--- config.mk ---
export PLATFORM = asap7
export DESIGN_NAME = ups_da_slew
export DESIGN_NICKNAME = d
export VERILOG_FILES = /design/src/rtl/ups_da_slew.sv
export SDC_FILE = /design/constraint.sdc
export NUM_CORES = 1
export LEC_CHECK = 0
export BUFFER_PORTS_ARGS = -buffer_cell BUFx2_ASAP7_75t_R
export CAP_MARGIN = 30
export CORE_AREA = 2 2 15.2 15.4
export CORNER = WC
export CTS_CLUSTER_DIAMETER = 40
export DETAILED_ROUTE_END_ITERATION = 8
export DIE_AREA = 0 0 17.2 17.4
export PLACE_DENSITY = 0.69
export SKIP_CTS_REPAIR_TIMING = 1
export SLEW_MARGIN = 20
export SYNTH_ARGS = -nofsm -noshare
export SYNTH_HDL_FRONTEND = slang
export SYNTH_SLANG_ARGS = --single-unit
--- constraint.sdc ---
# times in ps, capacitances in fF
create_clock -name clk -period 1030 [get_ports clk]
set_clock_uncertainty 20 [all_clocks]
set_input_delay 103 -clock clk [delete_from_list [all_inputs] [get_ports clk]]
set_output_delay 103 -clock clk [all_outputs]
set_load 0.5 [all_outputs]
--- src/rtl/ups_da_slew.sv ---
// Per-channel setpoint slew limiter and strobe pacer that feeds the dual-channel DAC SPI writer.
// Optional build macro UPS_DA_SLEW_CLAMP_EN clamps written targets to MAX_CODE.
module ups_da_slew #(
    parameter int unsigned UPDATE_PERIOD = 256,
    parameter int unsigned STEP          = 16,
    parameter logic [11:0] MAX_CODE      = 12'hE66
) (
    input  logic        clk,
    input  logic        rst_n,
    input  logic        tgt_wr,
    input  logic        tgt_ch,
    input  logic [11:0] tgt_data,
    output logic        dv0,
    output logic [11:0] data0,
    output logic        dv1,
    output logic [11:0] data1,
    output logic        at_tgt0,
    output logic        at_tgt1
);

    localparam int unsigned CW = $clog2(UPDATE_PERIOD);
    localparam logic [CW-1:0] CNT_LAST = CW'(UPDATE_PERIOD - 1);
    localparam logic [12:0] STEP13 = 13'(STEP);

    localparam logic [1:0] S_WAIT  = 2'd0;
    localparam logic [1:0] S_ARB   = 2'd1;
    localparam logic [1:0] S_ISSUE = 2'd2;

    logic [CW-1:0]    cnt_q, cnt_d;
    logic [1:0]       state_q, state_d;
    logic             turn_q;
    logic [1:0][11:0] cur_q, tgt_q;
    logic [1:0]       pend_q;
    logic             dv0_q, dv1_q;
    logic [11:0]      data0_q, data1_q;

    logic             tick;
    logic             sel, have;
    logic [12:0]      cur_s, tgt_s, diff;
    logic [12:0]      nxt13;
    logic [11:0]      nxt;
    logic [11:0]      wr_code;

`ifdef UPS_DA_SLEW_CLAMP_EN
    assign wr_code = (tgt_data > MAX_CODE) ? MAX_CODE : tgt_data;
`else
    logic unused_max_code;
    assign unused_max_code = ^MAX_CODE;
    assign wr_code = tgt_data;
`endif

    assign tick  = (cnt_q == CNT_LAST);
    assign cnt_d = tick ? '0 : cnt_q + CW'(1);

    // Round-robin pick: the channel not served last goes first when both are pending.
    always_comb begin
        sel  = turn_q;
        have = 1'b0;
        if (pend_q[turn_q]) begin
            sel  = turn_q;
            have = 1'b1;
        end else if (pend_q[~turn_q]) begin
            sel  = ~turn_q;
            have = 1'b1;
        end
        cur_s = {1'b0, cur_q[sel]};
        tgt_s = {1'b0, tgt_q[sel]};
        if (tgt_s >= cur_s) begin
            diff  = tgt_s - cur_s;
            nxt13 = (diff <= STEP13) ? tgt_s : cur_s + STEP13;
        end else begin
            diff  = cur_s - tgt_s;
            nxt13 = (diff <= STEP13) ? tgt_s : cur_s - STEP13;
        end
        nxt = nxt13[11:0];
    end

    always_comb begin
        state_d = S_WAIT;
        case (state_q)
            S_WAIT:  state_d = tick ? S_ARB : S_WAIT;
            S_ARB:   state_d = have ? S_ISSUE : S_WAIT;
            S_ISSUE: state_d = S_WAIT;
            default: state_d = S_WAIT;
        endcase
    end

    // The step is committed on the ARB->ISSUE edge so the strobe is visible
    // during ISSUE, two clocks after the tick.
    always_ff @(posedge clk) begin
        if (!rst_n) begin
            cnt_q   <= '0;
            state_q <= S_WAIT;
            turn_q  <= 1'b0;
            cur_q   <= '0;
            tgt_q   <= '0;
            pend_q  <= '0;
            dv0_q   <= 1'b0;
            dv1_q   <= 1'b0;
            data0_q <= '0;
            data1_q <= '0;
        end else begin
            cnt_q   <= cnt_d;
            state_q <= state_d;
            dv0_q   <= 1'b0;
            dv1_q   <= 1'b0;
            if (state_q == S_ARB && have) begin
                cur_q[sel] <= nxt;
                turn_q     <= ~sel;
                if (nxt == tgt_q[sel]) pend_q[sel] <= 1'b0;
                if (sel) begin
                    dv1_q   <= 1'b1;
                    data1_q <= nxt;
                end else begin
                    dv0_q   <= 1'b1;
                    data0_q <= nxt;
                end
            end
            // A concurrent host write outranks the pending clear above.
            if (tgt_wr) begin
                tgt_q[tgt_ch]  <= wr_code;
                pend_q[tgt_ch] <= 1'b1;
            end
        end
    end

    assign dv0     = dv0_q;
    assign dv1     = dv1_q;
    assign data0   = data0_q;
    assign data1   = data1_q;
    assign at_tgt0 = (cur_q[0] == tgt_q[0]) & ~pend_q[0];
    assign at_tgt1 = (cur_q[1] == tgt_q[1]) & ~pend_q[1];

endmodule

# Word-level counts from Yosys, hierarchy flattened

Index checks and enable logic that the tools add are counted.

Register bits: 87
Input bits: 16
Output and inout port bits: 28

Add/sub/neg operators: 5
Order comparisons: 9
Eq/ne operators: 5
Multiplexer cells: 34
Bitwise gates (word level): 10
Reduce and logical (&&, ||, !) cells: 8

Operator list:

| cell                                                             | number |
|---|---|
| 2-to-1 mux 12 bit                                                | 9 |
| bitwise mux 24 bit                                               | 2 |
| == test 12 bit                                                   | 3 |
| less-or-equal comparator 13 x 5 -> 1 bit (second input constant) | 2 |
| subtractor 12 x 12 -> 13 bit                                     | 2 |
| demux 12 bit (select 1 bit)                                      | 2 |
| 2-to-1 mux 1 bit                                                 | 13 |
| adder 12 x 5 -> 12 bit (second input constant)                   | 1 |
| >= comparator 12 bit                                             | 1 |
| subtractor 12 x 5 -> 12 bit (second input constant)              | 1 |
| 2-to-1 mux 2 bit                                                 | 5 |
| adder 8 x 1 -> 8 bit (second input constant)                     | 1 |
| == test 8 bit (second input constant)                            | 1 |
| less-than comparator 1 x 2 -> 1 bit (second input constant)      | 4 |
| AND reduction 2 bit                                              | 3 |
| NOT 1 bit                                                        | 5 |
| one-hot mux 2 bit (2 select lines)                               | 1 |
| logical AND 1 bit                                                | 3 |
| bitwise AND 1 bit                                                | 2 |
| bitwise AND 2 bit                                                | 1 |
| demux 1 bit (select 1 bit)                                       | 2 |
| == test 2 x 1 -> 1 bit (second input constant)                   | 1 |
| >= comparator 1 bit (second input constant)                      | 2 |
| logical NOT 2 bit                                                | 1 |
| other kinds (3)                                                  | 3 |

# Logic depth before layout (Yosys ltp)

Gate-level depths: netlist of run 1.

Depth in word-level cells: 17
Mapped depth: 19
Depth with buffers taken out: 12

# Worst setup path after synthesis of run 1

No wires, ideal clock.

Path kind: register to register
From: register turn_q
To: register cur_q[13] (netlist bit)
Setup time: 27.3 ps
Arrival time: 845.4 ps
Required time: 982.7 ps
Setup slack: 137.3 ps
Stages on the path, launching flop included: 17
Path buffers: 4
Clock period less this slack: 892.7 ps
Path through: DFFHQNx1 BUFx6f AND2x4 BUFx3 OA211x2 AOI21x1 XNOR2x2 AND4x2 OA211x2 OR3x2 XOR2x2 OR5x1 AO21x1 BUFx6f AOI21x1 OA211x2 BUFx3

Longest elaborated chain between the ends: 11

Ends and longest elaborated chain:

| element                                                            | RTL line | source |
|---|---|---|
| from (decl)                                                        | 31       | `logic turn_q;` |
| from (signal assigned)                                             | 109      | `turn_q <= ~sel;` |
| 2-to-1 mux 1 bit (implied by the code) (2 in a row)                | 62       | `end else if (pend_q[~turn_q]) begin` |
| 2-to-1 mux 1 bit                                                   | 62       |  |
| 2-to-1 mux 1 bit                                                   | 59       | `if (pend_q[turn_q]) begin` |
| 2-to-1 mux 12 bit, on equally long branches (2 in a row)           | 66, 67   |  |
| subtractor 12 x 12 -> 13 bit, on equally long branches             | 72, 69   |  |
| less-or-equal comparator 13 x 5 -> 1 bit, on equally long branches | 73, 70   |  |
| 2-to-1 mux 12 bit, on equally long branches                        | 73, 70   |  |
| 2-to-1 mux 12 bit                                                  | 68       | `if (tgt_s >= cur_s) begin` |
| bitwise mux 24 bit                                                 | 108      | `cur_q[sel] <= nxt;` |
| to (signal, indexed assignment)                                    | 108      |  |
| to (decl)                                                          | 32       | `logic [1:0][11:0] cur_q, tgt_q;` |

Several ways; a longest one is shown, not always the timed one. The select of a mux whose other input is x is not followed.
A chain may end at the register's enable or synchronous reset.

# Final worst setup path of run 1

From: register turn_q
To: register cur_q[17] (netlist bit)

Same word-level chain as after synthesis.

==> qor.txt, run 1 <==
Post-DRT Antenna Nets = 0
CTS Root Cell = BUFx4
First-pass GRT wire length = 2930 microns
Setup TNS = 0 ps
Switch share = 32.0%
Die height = 17.4 microns
Crit path max fanout = 27
CP startpoint kind = flip-flop
Critical Path Sink = cur_q[17]
Mapped Avg Cell Area = 0.123 sq um
DRC = 0
Area leader, netlist = DFFHQNx1
Nets = 703
Core Area = 174 sq um
Vias per cell = 8.04
HP Start = tgt_data[10]
RR Endpoint = cur_q[17]
Max clock buf depth = 2
Worst path arrival time = 1033 ps
Max Fclk = 1020 MHz
Hold Slack = 38.9 ps
WP data required = 1080 ps
Cells on worst reg2reg path = 12
RSZ-0062 raised after global routing = no
Largest net degree at the start of global routing = 53
Leak = 1170 nW
H-tree depth = 3
Final setup fails = 0
Sequential Power Share = 33.8%
Crit. End Element = flip-flop
Area Overhead vs Synth = 3.41%
Fillers = 873
Worst-Skew Late Latency = 92 ps
Fin. Hold Viols = 0
Most common cell after layout, fill and taps aside = OA211x2
1st-pass router iterations = 4
Register bit count reported by yosys = 63
Clk pin slew, worst setup/hold paths = 36 ps
R2R Setup Slk = 48 ps
Maximum VDD drop = 0.918 mV
CTS sink count = 63
# rows = 49
Setup CP Type = flip-flop to flip-flop
Period Utilization, post-route = 95.4%
M3 WL post-DR = 977 microns
Initial drt markers = 160
Synth area leaders = DFFHQNx1, OA211x2, XNOR2x2
Crit-path cells = NOR2x1 -> AO21x2 -> OA211x2 -> XNOR2x2 -> AND3x1 -> AO221x1 -> AND4x1 -> AO211x2 -> AND5x2 -> OA21x2 -> AO221x1 -> OA211x2
Clock buffer count from CTS = 9
Syn Inst Count = 694
Post-DP Area = 85.9 sq um
Min-Delay Path Class = primary input to flip-flop
Post-synthesis sequential area ratio = 21.5%
CP startpoint = turn_q
CP delay by family, top = compound AO/OA/AOI/OAI gates
Via count = 6,351
CP peak stage delay = 122 ps
Net Switching = 0.0577 mW
Critical Path Stages = 12
CP max-delay cell = DFFHQNx1
CP Buf/Inv Count = 0
WL M4 = 180 microns
Status = completed
Pre-CTS setup slack = 62.3 ps
GRT Total Usage = 7.52%
Normalized max-slew margin = 42.1%
Cell Area, Synth = 85.6 sq um
Final WS setup = 47.7 ps
Fraction of layout cells with a size suffix above 1 = 44.9%
Cell Pwr Density = 2040 nW/um^2
I/O pin count = 44
Antenna cell count = 0
Post-synth cell types = 43
Total wire length = 1930 microns
GRT overflow = 0
Syn Nets = 710
Synth Warn # = 1
Worst Max-Slew Pin Slew = 185 ps
Async SR Flop Fraction = 0%
GPL Wtd Cong = 0.603
Logic pwr share = 36.4%
Die width = 17.2 microns
Cell-internal power = 0.121 mW
FF-to-FF Start = turn_q
Wl on M2 = 721 microns
Most frequent cells in the layout = OA211x2, DFFHQNx1, BUFx2
Die area = 299 sq um
Number of global-route vias before repair = 5,661
Drt wl/cell = 2.44 microns
MaxCap Viol Count = 0
Design area = 88.5 sq um
Fin crit period = 982 ps
DP HPWL = 1540 microns
Initial core utilization = 49.3%
CTS tree = built
IO Port Bufs = 43
Main synth FF type = DFFHQNx1
Clock network fraction of design power = 29.7%
Post-synth top area share = 21.5%
Slew Viols, Final = 0
## metrics by stage
step	util [%]	std cells	power, mW
after CTS	50.8	788	0.180
after global routing	51.0	790	0.185
after floorplan	-	694	0.123
after global placement	49.3	769	0.127
final	51.0	790	0.180
after detailed placement	49.5	772	0.128
## worst min-delay path by stage
stage | end | slack [ps] | cells past startpoint
finish | tgt_q[22] | 39 | 2
global route | tgt_q[10] | 31 | 2
CTS | tgt_q[11] | 36 | 2
detailed placement | state_q[0] | 76 | 1
global placement | state_q[0] | 74 | 1
floorplan | state_q[0] | 66 | 1
## routing by layer
layer	global-route usage (%)	part of all wire (%)	vias to the layer above
M7	0	0	-
M6	0	0	0
M5	1.61	2.4	0
M4	1.74	9.3	55
M3	16.1	51	414
M2	16.6	37	3456
M1	-	-	2426
## registers in the layout, summed over array words and instances, names as in the netlist
register / count
dv1: 1
dv0: 1
pend_q: 2
tgt_q: 24
turn_q: 1
cnt_q: 8
cur_q: 24
state_q: 2
## Yosys cell counts, types with 2 or more instances
cell type	number
BUFx3	23
MAJx2	2
XOR2x2	8
AO221x1	9
DFFHQNx1	63
AO22x1	4
AND2x2	31
OAI21x1	13
OA31x2	12
BUFx2	48
BUFx6f	10
OA211x2	81
INVx1	56
AOI211x1	3
AOI21x1	36
OA33x2	2
OR2x2	9
AO211x2	5
AND4x1	13
OA21x2	21
XNOR2x2	52
OR4x1	7
AOI221x1	2
XNOR2x1	5
AO21x1	39
NOR2x1	13
OR5x1	2
OR3x1	19
NAND2x1	57
NOR3x1	6
AO32x1	7
AOI22x1	6
AND3x1	20
## kinds of logic (layout without fill, tap and decap cells)
kind of cell | after synthesis | in the layout | share of synthesized area (%)
XOR/XNOR | 65 | 65 | 12.3
flip-flops | 63 | 63 | 21.5
AO/OA/AOI/OAI | 243 | 243 | 34.8
AND/OR/NAND/NOR | 182 | 182 | 19.9
adder cells (fa/ha/maj) | 2 | 2 | 0.307
buffers and inverters | 139 | 137 | 11.2
## worst register-to-register path, stage delays in order (launching register included)
cell      delay (ps)
DFFHQNx1         122
NOR2x1            45
AO21x2           102
OA211x2          107
XNOR2x2           66
AND3x1            57
AO221x1           86
AND4x1            71
AO211x2           43
AND5x2            73
OA21x2            67
AO221x1           58
OA211x2           45
## layout make-up
class / count / area [sq um] / share of cell area (%)
Sequential cell: 63 / 18.4 / 20.8
Clock inverter: 4 / 0.365 / 0.412
Tap cell: 98 / 2.86 / 3.23
Multi-Input combinational cell: 492 / 57.6 / 65.1
Clock buffer: 12 / 1.91 / 2.16
Inverter: 57 / 2.51 / 2.83
Timing Repair Buffer: 64 / 4.86 / 5.49
## power groups by stage
stage          registers (mW)  logic, mW  clock network (mW)
2_1_floorplan          0.0627     0.0603                   0
3_3_place_gp           0.0632     0.0641                   0
3_5_place_dp           0.0632     0.0645                   0
4_1_cts                0.0610     0.0648              0.0540
5_1_grt                0.0611     0.0679              0.0560
6_report               0.0610     0.0657              0.0536
(Power assumes the default switching activity.)
==> inputs of run 2 (changes only) <==
CORE_AREA = 2 2 14.6 16.1   (was 2 2 15.2 15.4)
DIE_AREA = 0 0 16.6 18.1   (was 0 0 17.2 17.4)
==> qor.txt, run 2 (synthesis gave the netlist of run 1 again) <==
DP HPWL = 1500 microns (-2.4%)
CP startpoint kind = flip-flop
RSZ-0062 raised after global routing = no
Max Fclk = 1000 MHz (-1.4%)
Setup CP Type = flip-flop to flip-flop
CTS sink count = 63 (unchanged)
GRT Total Usage = 7.36% (-0.16 points)
Storage cell area = 18.4 sq um (unchanged)
Normalized max-slew margin = 40.8% (-1.3 points)
IO Port Bufs = 43 (unchanged)
Most frequent cells in the layout = OA211x2, DFFHQNx1, BUFx2
WP data required = 1081 ps (about the same)
GRT overflow = 0 (unchanged)
Cell count after placement = 774 (+0.26%)
Biggest regs = cur_q x24, tgt_q x24, cnt_q x8
Final WS setup = 33.8 ps (-13.9 ps)
GPL Wtd Cong = 0.588 (-2.6%)
Most common cell after layout, fill and taps aside = OA211x2
1st-pass router iterations = 4 (unchanged)
Fin. Hold Viols = 0 (unchanged)
H-tree depth = 3 (unchanged)
Worst-Skew Late Latency = 92 ps (about the same)
Drt wl/cell = 2.39 microns (-2.1%)
Cell Pwr Density = 1960 nW/um^2 (-3.9%)
DRC = 0 (unchanged)
Min-Delay Path Class = primary input to flip-flop
Antenna cell count = 0 (unchanged)
CTS Root Cell = BUFx4
Via count = 6,402 (+0.80%)
CP peak stage delay = 119 ps (-3 ps)
MaxCap Viol Count = 0 (unchanged)
Vias per cell = 8.08 (+0.55%)
Design area = 88.1 sq um (-0.40%)
Power, Total = 0.173 mW (-4.3%)
Die width = 16.6 microns (-3.5%)
Crit. End Element = flip-flop
Largest net degree at the start of global routing = 53 (unchanged)
Initial drt markers = 186 (+16%)
Slew Viols, Final = 0 (unchanged)
Die height = 18.1 microns (+4.0%)
Maximum VDD drop = 0.774 mV (-16%)
I/O pin count = 44 (unchanged)
Fillers = 881 (+0.92%)
Worst path arrival time = 1047 ps (+14 ps)
CP delay by family, top = compound AO/OA/AOI/OAI gates
Crit-path cells = NAND2x1 -> AO21x2 -> BUFx2 -> OA211x2 -> XNOR2x2 -> OR4x1 -> OA211x2 -> OR3x1 -> OR4x1 -> OA31x2 -> AO21x1 -> NOR2x1 -> OA31x2
Final Core Density = 51.1% (+0.12 points)
Clock buffer count from CTS = 9 (unchanged)
Max clock buf depth = 2 (unchanged)
Crit path max fanout = 22 (-19%)
Post-DRT Antenna Nets = 0 (unchanged)
Final setup fails = 0 (unchanged)
Die area = 300 sq um (+0.39%)
Status = completed
Fin cells = 792 (+0.25%)
Fin crit period = 996 ps (+13.9 ps)
Worst Max-Slew Pin Slew = 189 ps (+4.05 ps)
# rows = 51 (+4.1%)
Number of global-route vias before repair = 5,696 (+0.62%)
Multi-input logic area = 57.6 sq um (unchanged)
Post-DP Area = 85.8 sq um (about the same)
Period Utilization, post-route = 96.7% (+1.3 points)
Pre-CTS setup slack = 49.6 ps (-12.7 ps)
CP Buf/Inv Count = 1 (+1)
First-pass GRT wire length = 2920 microns (-0.27%)
Hold Slack = 33.4 ps (-5.45 ps)
CP max-delay cell = DFFHQNx1
Total wire length = 1890 microns (-1.9%)
Initial core utilization = 49.6% (+0.31 points)
Core Area = 173 sq um (-0.63%)
Nets = 701 (-0.28%)
Fraction of layout cells with a size suffix above 1 = 44.8% (-0.16 points)
Leak = 1160 nW (-1.1%)
Area Overhead vs Synth = 3.00%
Setup TNS = 0 ps (unchanged)
Clk pin slew, worst setup/hold paths = 36 ps (about the same)
CTS tree = built
-- run 2: changes by cell type in the layout (fill, tap and decap cells not counted) --
cell	change
INVx5	-1
INVx6	+1
BUFx24	-1
BUFx10	+1
BUFx3	-2
BUFx6f	-1
INVx3	+1
-- run 2: layer usage --
metal / track usage, % / routed length (microns) / up-vias
M7: 0 / 0 / -
M6: 0 / 0 / 0
M5: 1.50 / 46 / 0
M4: 1.52 / 174 / 47
M3: 16.0 / 963 / 433
M2: 16.3 / 706 / 3498
M1: - / - / 2424
-- run 2: path summary, 6_finish.rpt --
check / startpoint / endpoint / slack [ps] / cells past startpoint
hold reg to reg: cnt_q[6] / cnt_q[6] / 77 / 2
hold / removal: rst_n / state_q[0] / 33 / 2
setup reg to reg: turn_q / cur_q[19] / 34 / 13
setup / recovery: turn_q / cur_q[19] / 34 / 13
-- run 2: layout make-up --
type | count | area share (%)
multi-input cells | 492 | 65.4
flip-flops and latches | 63 | 20.8
repair buffers | 62 | 5.38
well taps | 102 | 3.38
inverters | 57 | 2.85
clock buffers | 11 | 1.67
clock inverters | 5 | 0.513
-- run 2: power breakdown --
part	switching, mW	internal (mW)
logic	0.0322	0.0321
clock network	0.0229	0.0234
registers	0.00194	0.0589
==> inputs of run 3 (changes only) <==
ABC_AREA = 1   (was default)
CORE_AREA = 2 2 16.2 17.8   (was 2 2 14.6 16.1)
DIE_AREA = 0 0 18.2 19.8   (was 0 0 16.6 18.1)
==> qor.txt, run 3 <==
Status = completed
Max clock buf depth = 2 (unchanged)
Most common cell after layout, fill and taps aside = NAND2x1
CTS tree = built
Final WS setup = 25.4 ps (-8.43 ps)
Setup CP Type = flip-flop to flip-flop
Number of global-route vias before repair = 7,276 (+28%)
Post-synth top area share = 16.8% (-4.6 points)
Initial drt markers = 103 (-45%)
Area leader, netlist = DFFHQNx1
Fin crit period = 1005 ps (+8.43 ps)
Die area = 360 sq um (+20%)
Period Utilization, post-route = 97.5% (+0.82 points)
Sequential Power Share = 22.6% (-13 points)
Post-synth cell types = 30 (-30%)
Min-Delay Path Class = primary input to flip-flop
Mapped Avg Cell Area = 0.113 sq um (-8.7%)
Leak = 1420 nW (+22%)
Cell-internal power = 0.156 mW (+36%)
Top post-synthesis cells by count = NAND2x1, INVx1, AOI21x1, OAI21x1, NOR2x1
Fin. Hold Viols = 0 (unchanged)
Cell Pwr Density = 2280 nW/um^2 (+16%)
GRT Total Usage = 8.27% (+0.91 points)
Vias per cell = 7.03 (-13%)
Worst Max-Slew Pin Slew = 234 ps (+44.6 ps)
Synth area leaders = DFFHQNx1, NAND2x1, AOI21x1
Clock buffer count from CTS = 9 (unchanged)
Drt wl/cell = 2.16 microns (-9.7%)
Syn Inst Count = 969 (+40%)
Hold Slack = 43.0 ps (+9.55 ps)
CP delay by family, top = simple AND/OR/NAND/NOR gates
Core Area = 218 sq um (+26%)
Largest net degree at the start of global routing = 32 (-40%)
Max Fclk = 995 MHz (-0.84%)
Net Switching = 0.118 mW (+110%)
CP peak stage delay = 111 ps (-8 ps)
CP Buf/Inv Count = 4 (+3)
Critical path's most frequent cell = AOI21x1
IO Port Bufs = 43 (unchanged)
CP startpoint kind = flip-flop
Switch share = 42.9% (+9.8 points)
Worst-Skew Late Latency = 93 ps (about the same)
Fin cells = 1,163 (+47%)
# rows = 57 (+12%)
Nets = 1,061 (+51%)
GRT overflow = 0 (unchanged)
1st-pass router iterations = 4 (unchanged)
DRC = 0 (unchanged)
Die height = 19.8 microns (+9.4%)
Die width = 18.2 microns (+9.6%)
Synth Warn # = 1 (unchanged)
Worst path arrival time = 1050 ps (+3 ps)
Cell Area, Synth = 109 sq um (+27%)
CTS sink count = 63 (unchanged)
Main synth FF type = DFFHQNx1
Pre-CTS setup slack = -5.40 ps (-55.0 ps)
MaxCap Viol Count = 0 (unchanged)
Area Overhead vs Synth = 10.9%
Crit. End Element = flip-flop
Async SR Flop Fraction = 0% (unchanged)
First-pass GRT wire length = 3840 microns (+31%)
Cell count after placement = 1,114 (+44%)
Post-synthesis sequential area ratio = 16.8% (-4.6 points)
Clock network fraction of design power = 22.2% (-4.6 points)
Post-DRT Antenna Nets = 0 (unchanged)
Fraction of layout cells with a size suffix above 1 = 26.0% (-19 points)
Most frequent cells in the layout = NAND2x1, INVx1, AOI21x1, BUFx2, OAI21x1
Crit path max fanout = 22 (unchanged)
H-tree depth = 3 (unchanged)
Slew Viols, Final = 0 (unchanged)
Syn Nets = 985 (+39%)
Antenna cell count = 0 (unchanged)
Register bit count reported by yosys = 63 (unchanged)
Normalized max-slew margin = 26.9% (-14 points)
Total wire length = 2510 microns (+33%)
GPL Wtd Cong = 0.594 (+0.95%)
Final setup fails = 0 (unchanged)
Top-count cell post-synth = NAND2x1
CTS Root Cell = BUFx4
Maximum VDD drop = 0.951 mV (+23%)
I/O pin count = 44 (unchanged)
Logic pwr share = 55.2% (+17 points)
Biggest regs = cur_q x24, tgt_q x24, cnt_q x8
Via count = 8,180 (+28%)
WP data required = 1075 ps (-6 ps)
CP max-delay cell = DFFHQNx1
Initial core utilization = 50.1% (+0.49 points)
Clk pin slew, worst setup/hold paths = 19 ps (-17 ps)
DP HPWL = 2070 microns (+38%)
==> run 3: path summary, 6_finish.rpt <==
| check | start | end | slack [ps] | depth (start not counted) |
|---|---|---|---|---|
| worst max-delay path | pend_q[1] | pend_q[0] | 25 | 25 |
| worst min register to register | state_q[0] | state_q[0] | 71 | 1 |
| worst max register to register | pend_q[1] | pend_q[0] | 25 | 25 |
| worst min-delay path | tgt_data[11] | tgt_q[11] | 43 | 2 |
==> run 3: kinds of logic (layout without fill, tap and decap cells) <==
family                    count (synthesis)  count (layout)  share of synthesized area (%)
AOI/OAI and AO/OA                       293             293                           30.5
xor gates and xnor gates                 50              50                           7.35
buffers and inverters                   197             277                           10.2
DFF                                      63              63                           16.8
and+or+nand+nor                         366             366                           35.1
==> run 3: layout make-up <==
type                       count  area [sq um]
fill                        1195          96.8
multi-input combinational    709          80.2
sequential                    63          18.4
timing repair buffer         122          10.1
inverter                     140          6.28
tap                          114          3.32
clock buffer                  14          2.58
clock inverter                 1        0.0729
==> run 3: power by group through the flow <==
stage | registers (mW) | clock network (mW) | logic [mW]
after floorplan | 0.0634 | 0 | 0.128
after global placement | 0.0639 | 0 | 0.144
after detailed placement | 0.0639 | 0 | 0.145
after CTS | 0.0623 | 0.0615 | 0.145
after global routing | 0.0624 | 0.0635 | 0.158
final | 0.0623 | 0.0612 | 0.152
==> run 3: routing by layer <==
metal	GRT usage, %	vias to the layer above	wire length, microns
M1	-	3290	-
M2	18.9	4490	966
M3	17.8	372	1310
M4	1.90	26	205
M5	1.15	2	25
M6	0	0	0
M7	0	-	0
==> run 3: per-stage QoR <==
stage	TNS, ps	util [%]	power (mW)	instance area (sq um)
after global placement	0	52.5	0.208	114
after CTS	-17.9	53.7	0.269	117
after floorplan	0	-	0.191	109
after global routing	-0.990	55.5	0.284	121
final	0	55.5	0.276	121
after detailed placement	-9.70	52.5	0.209	114
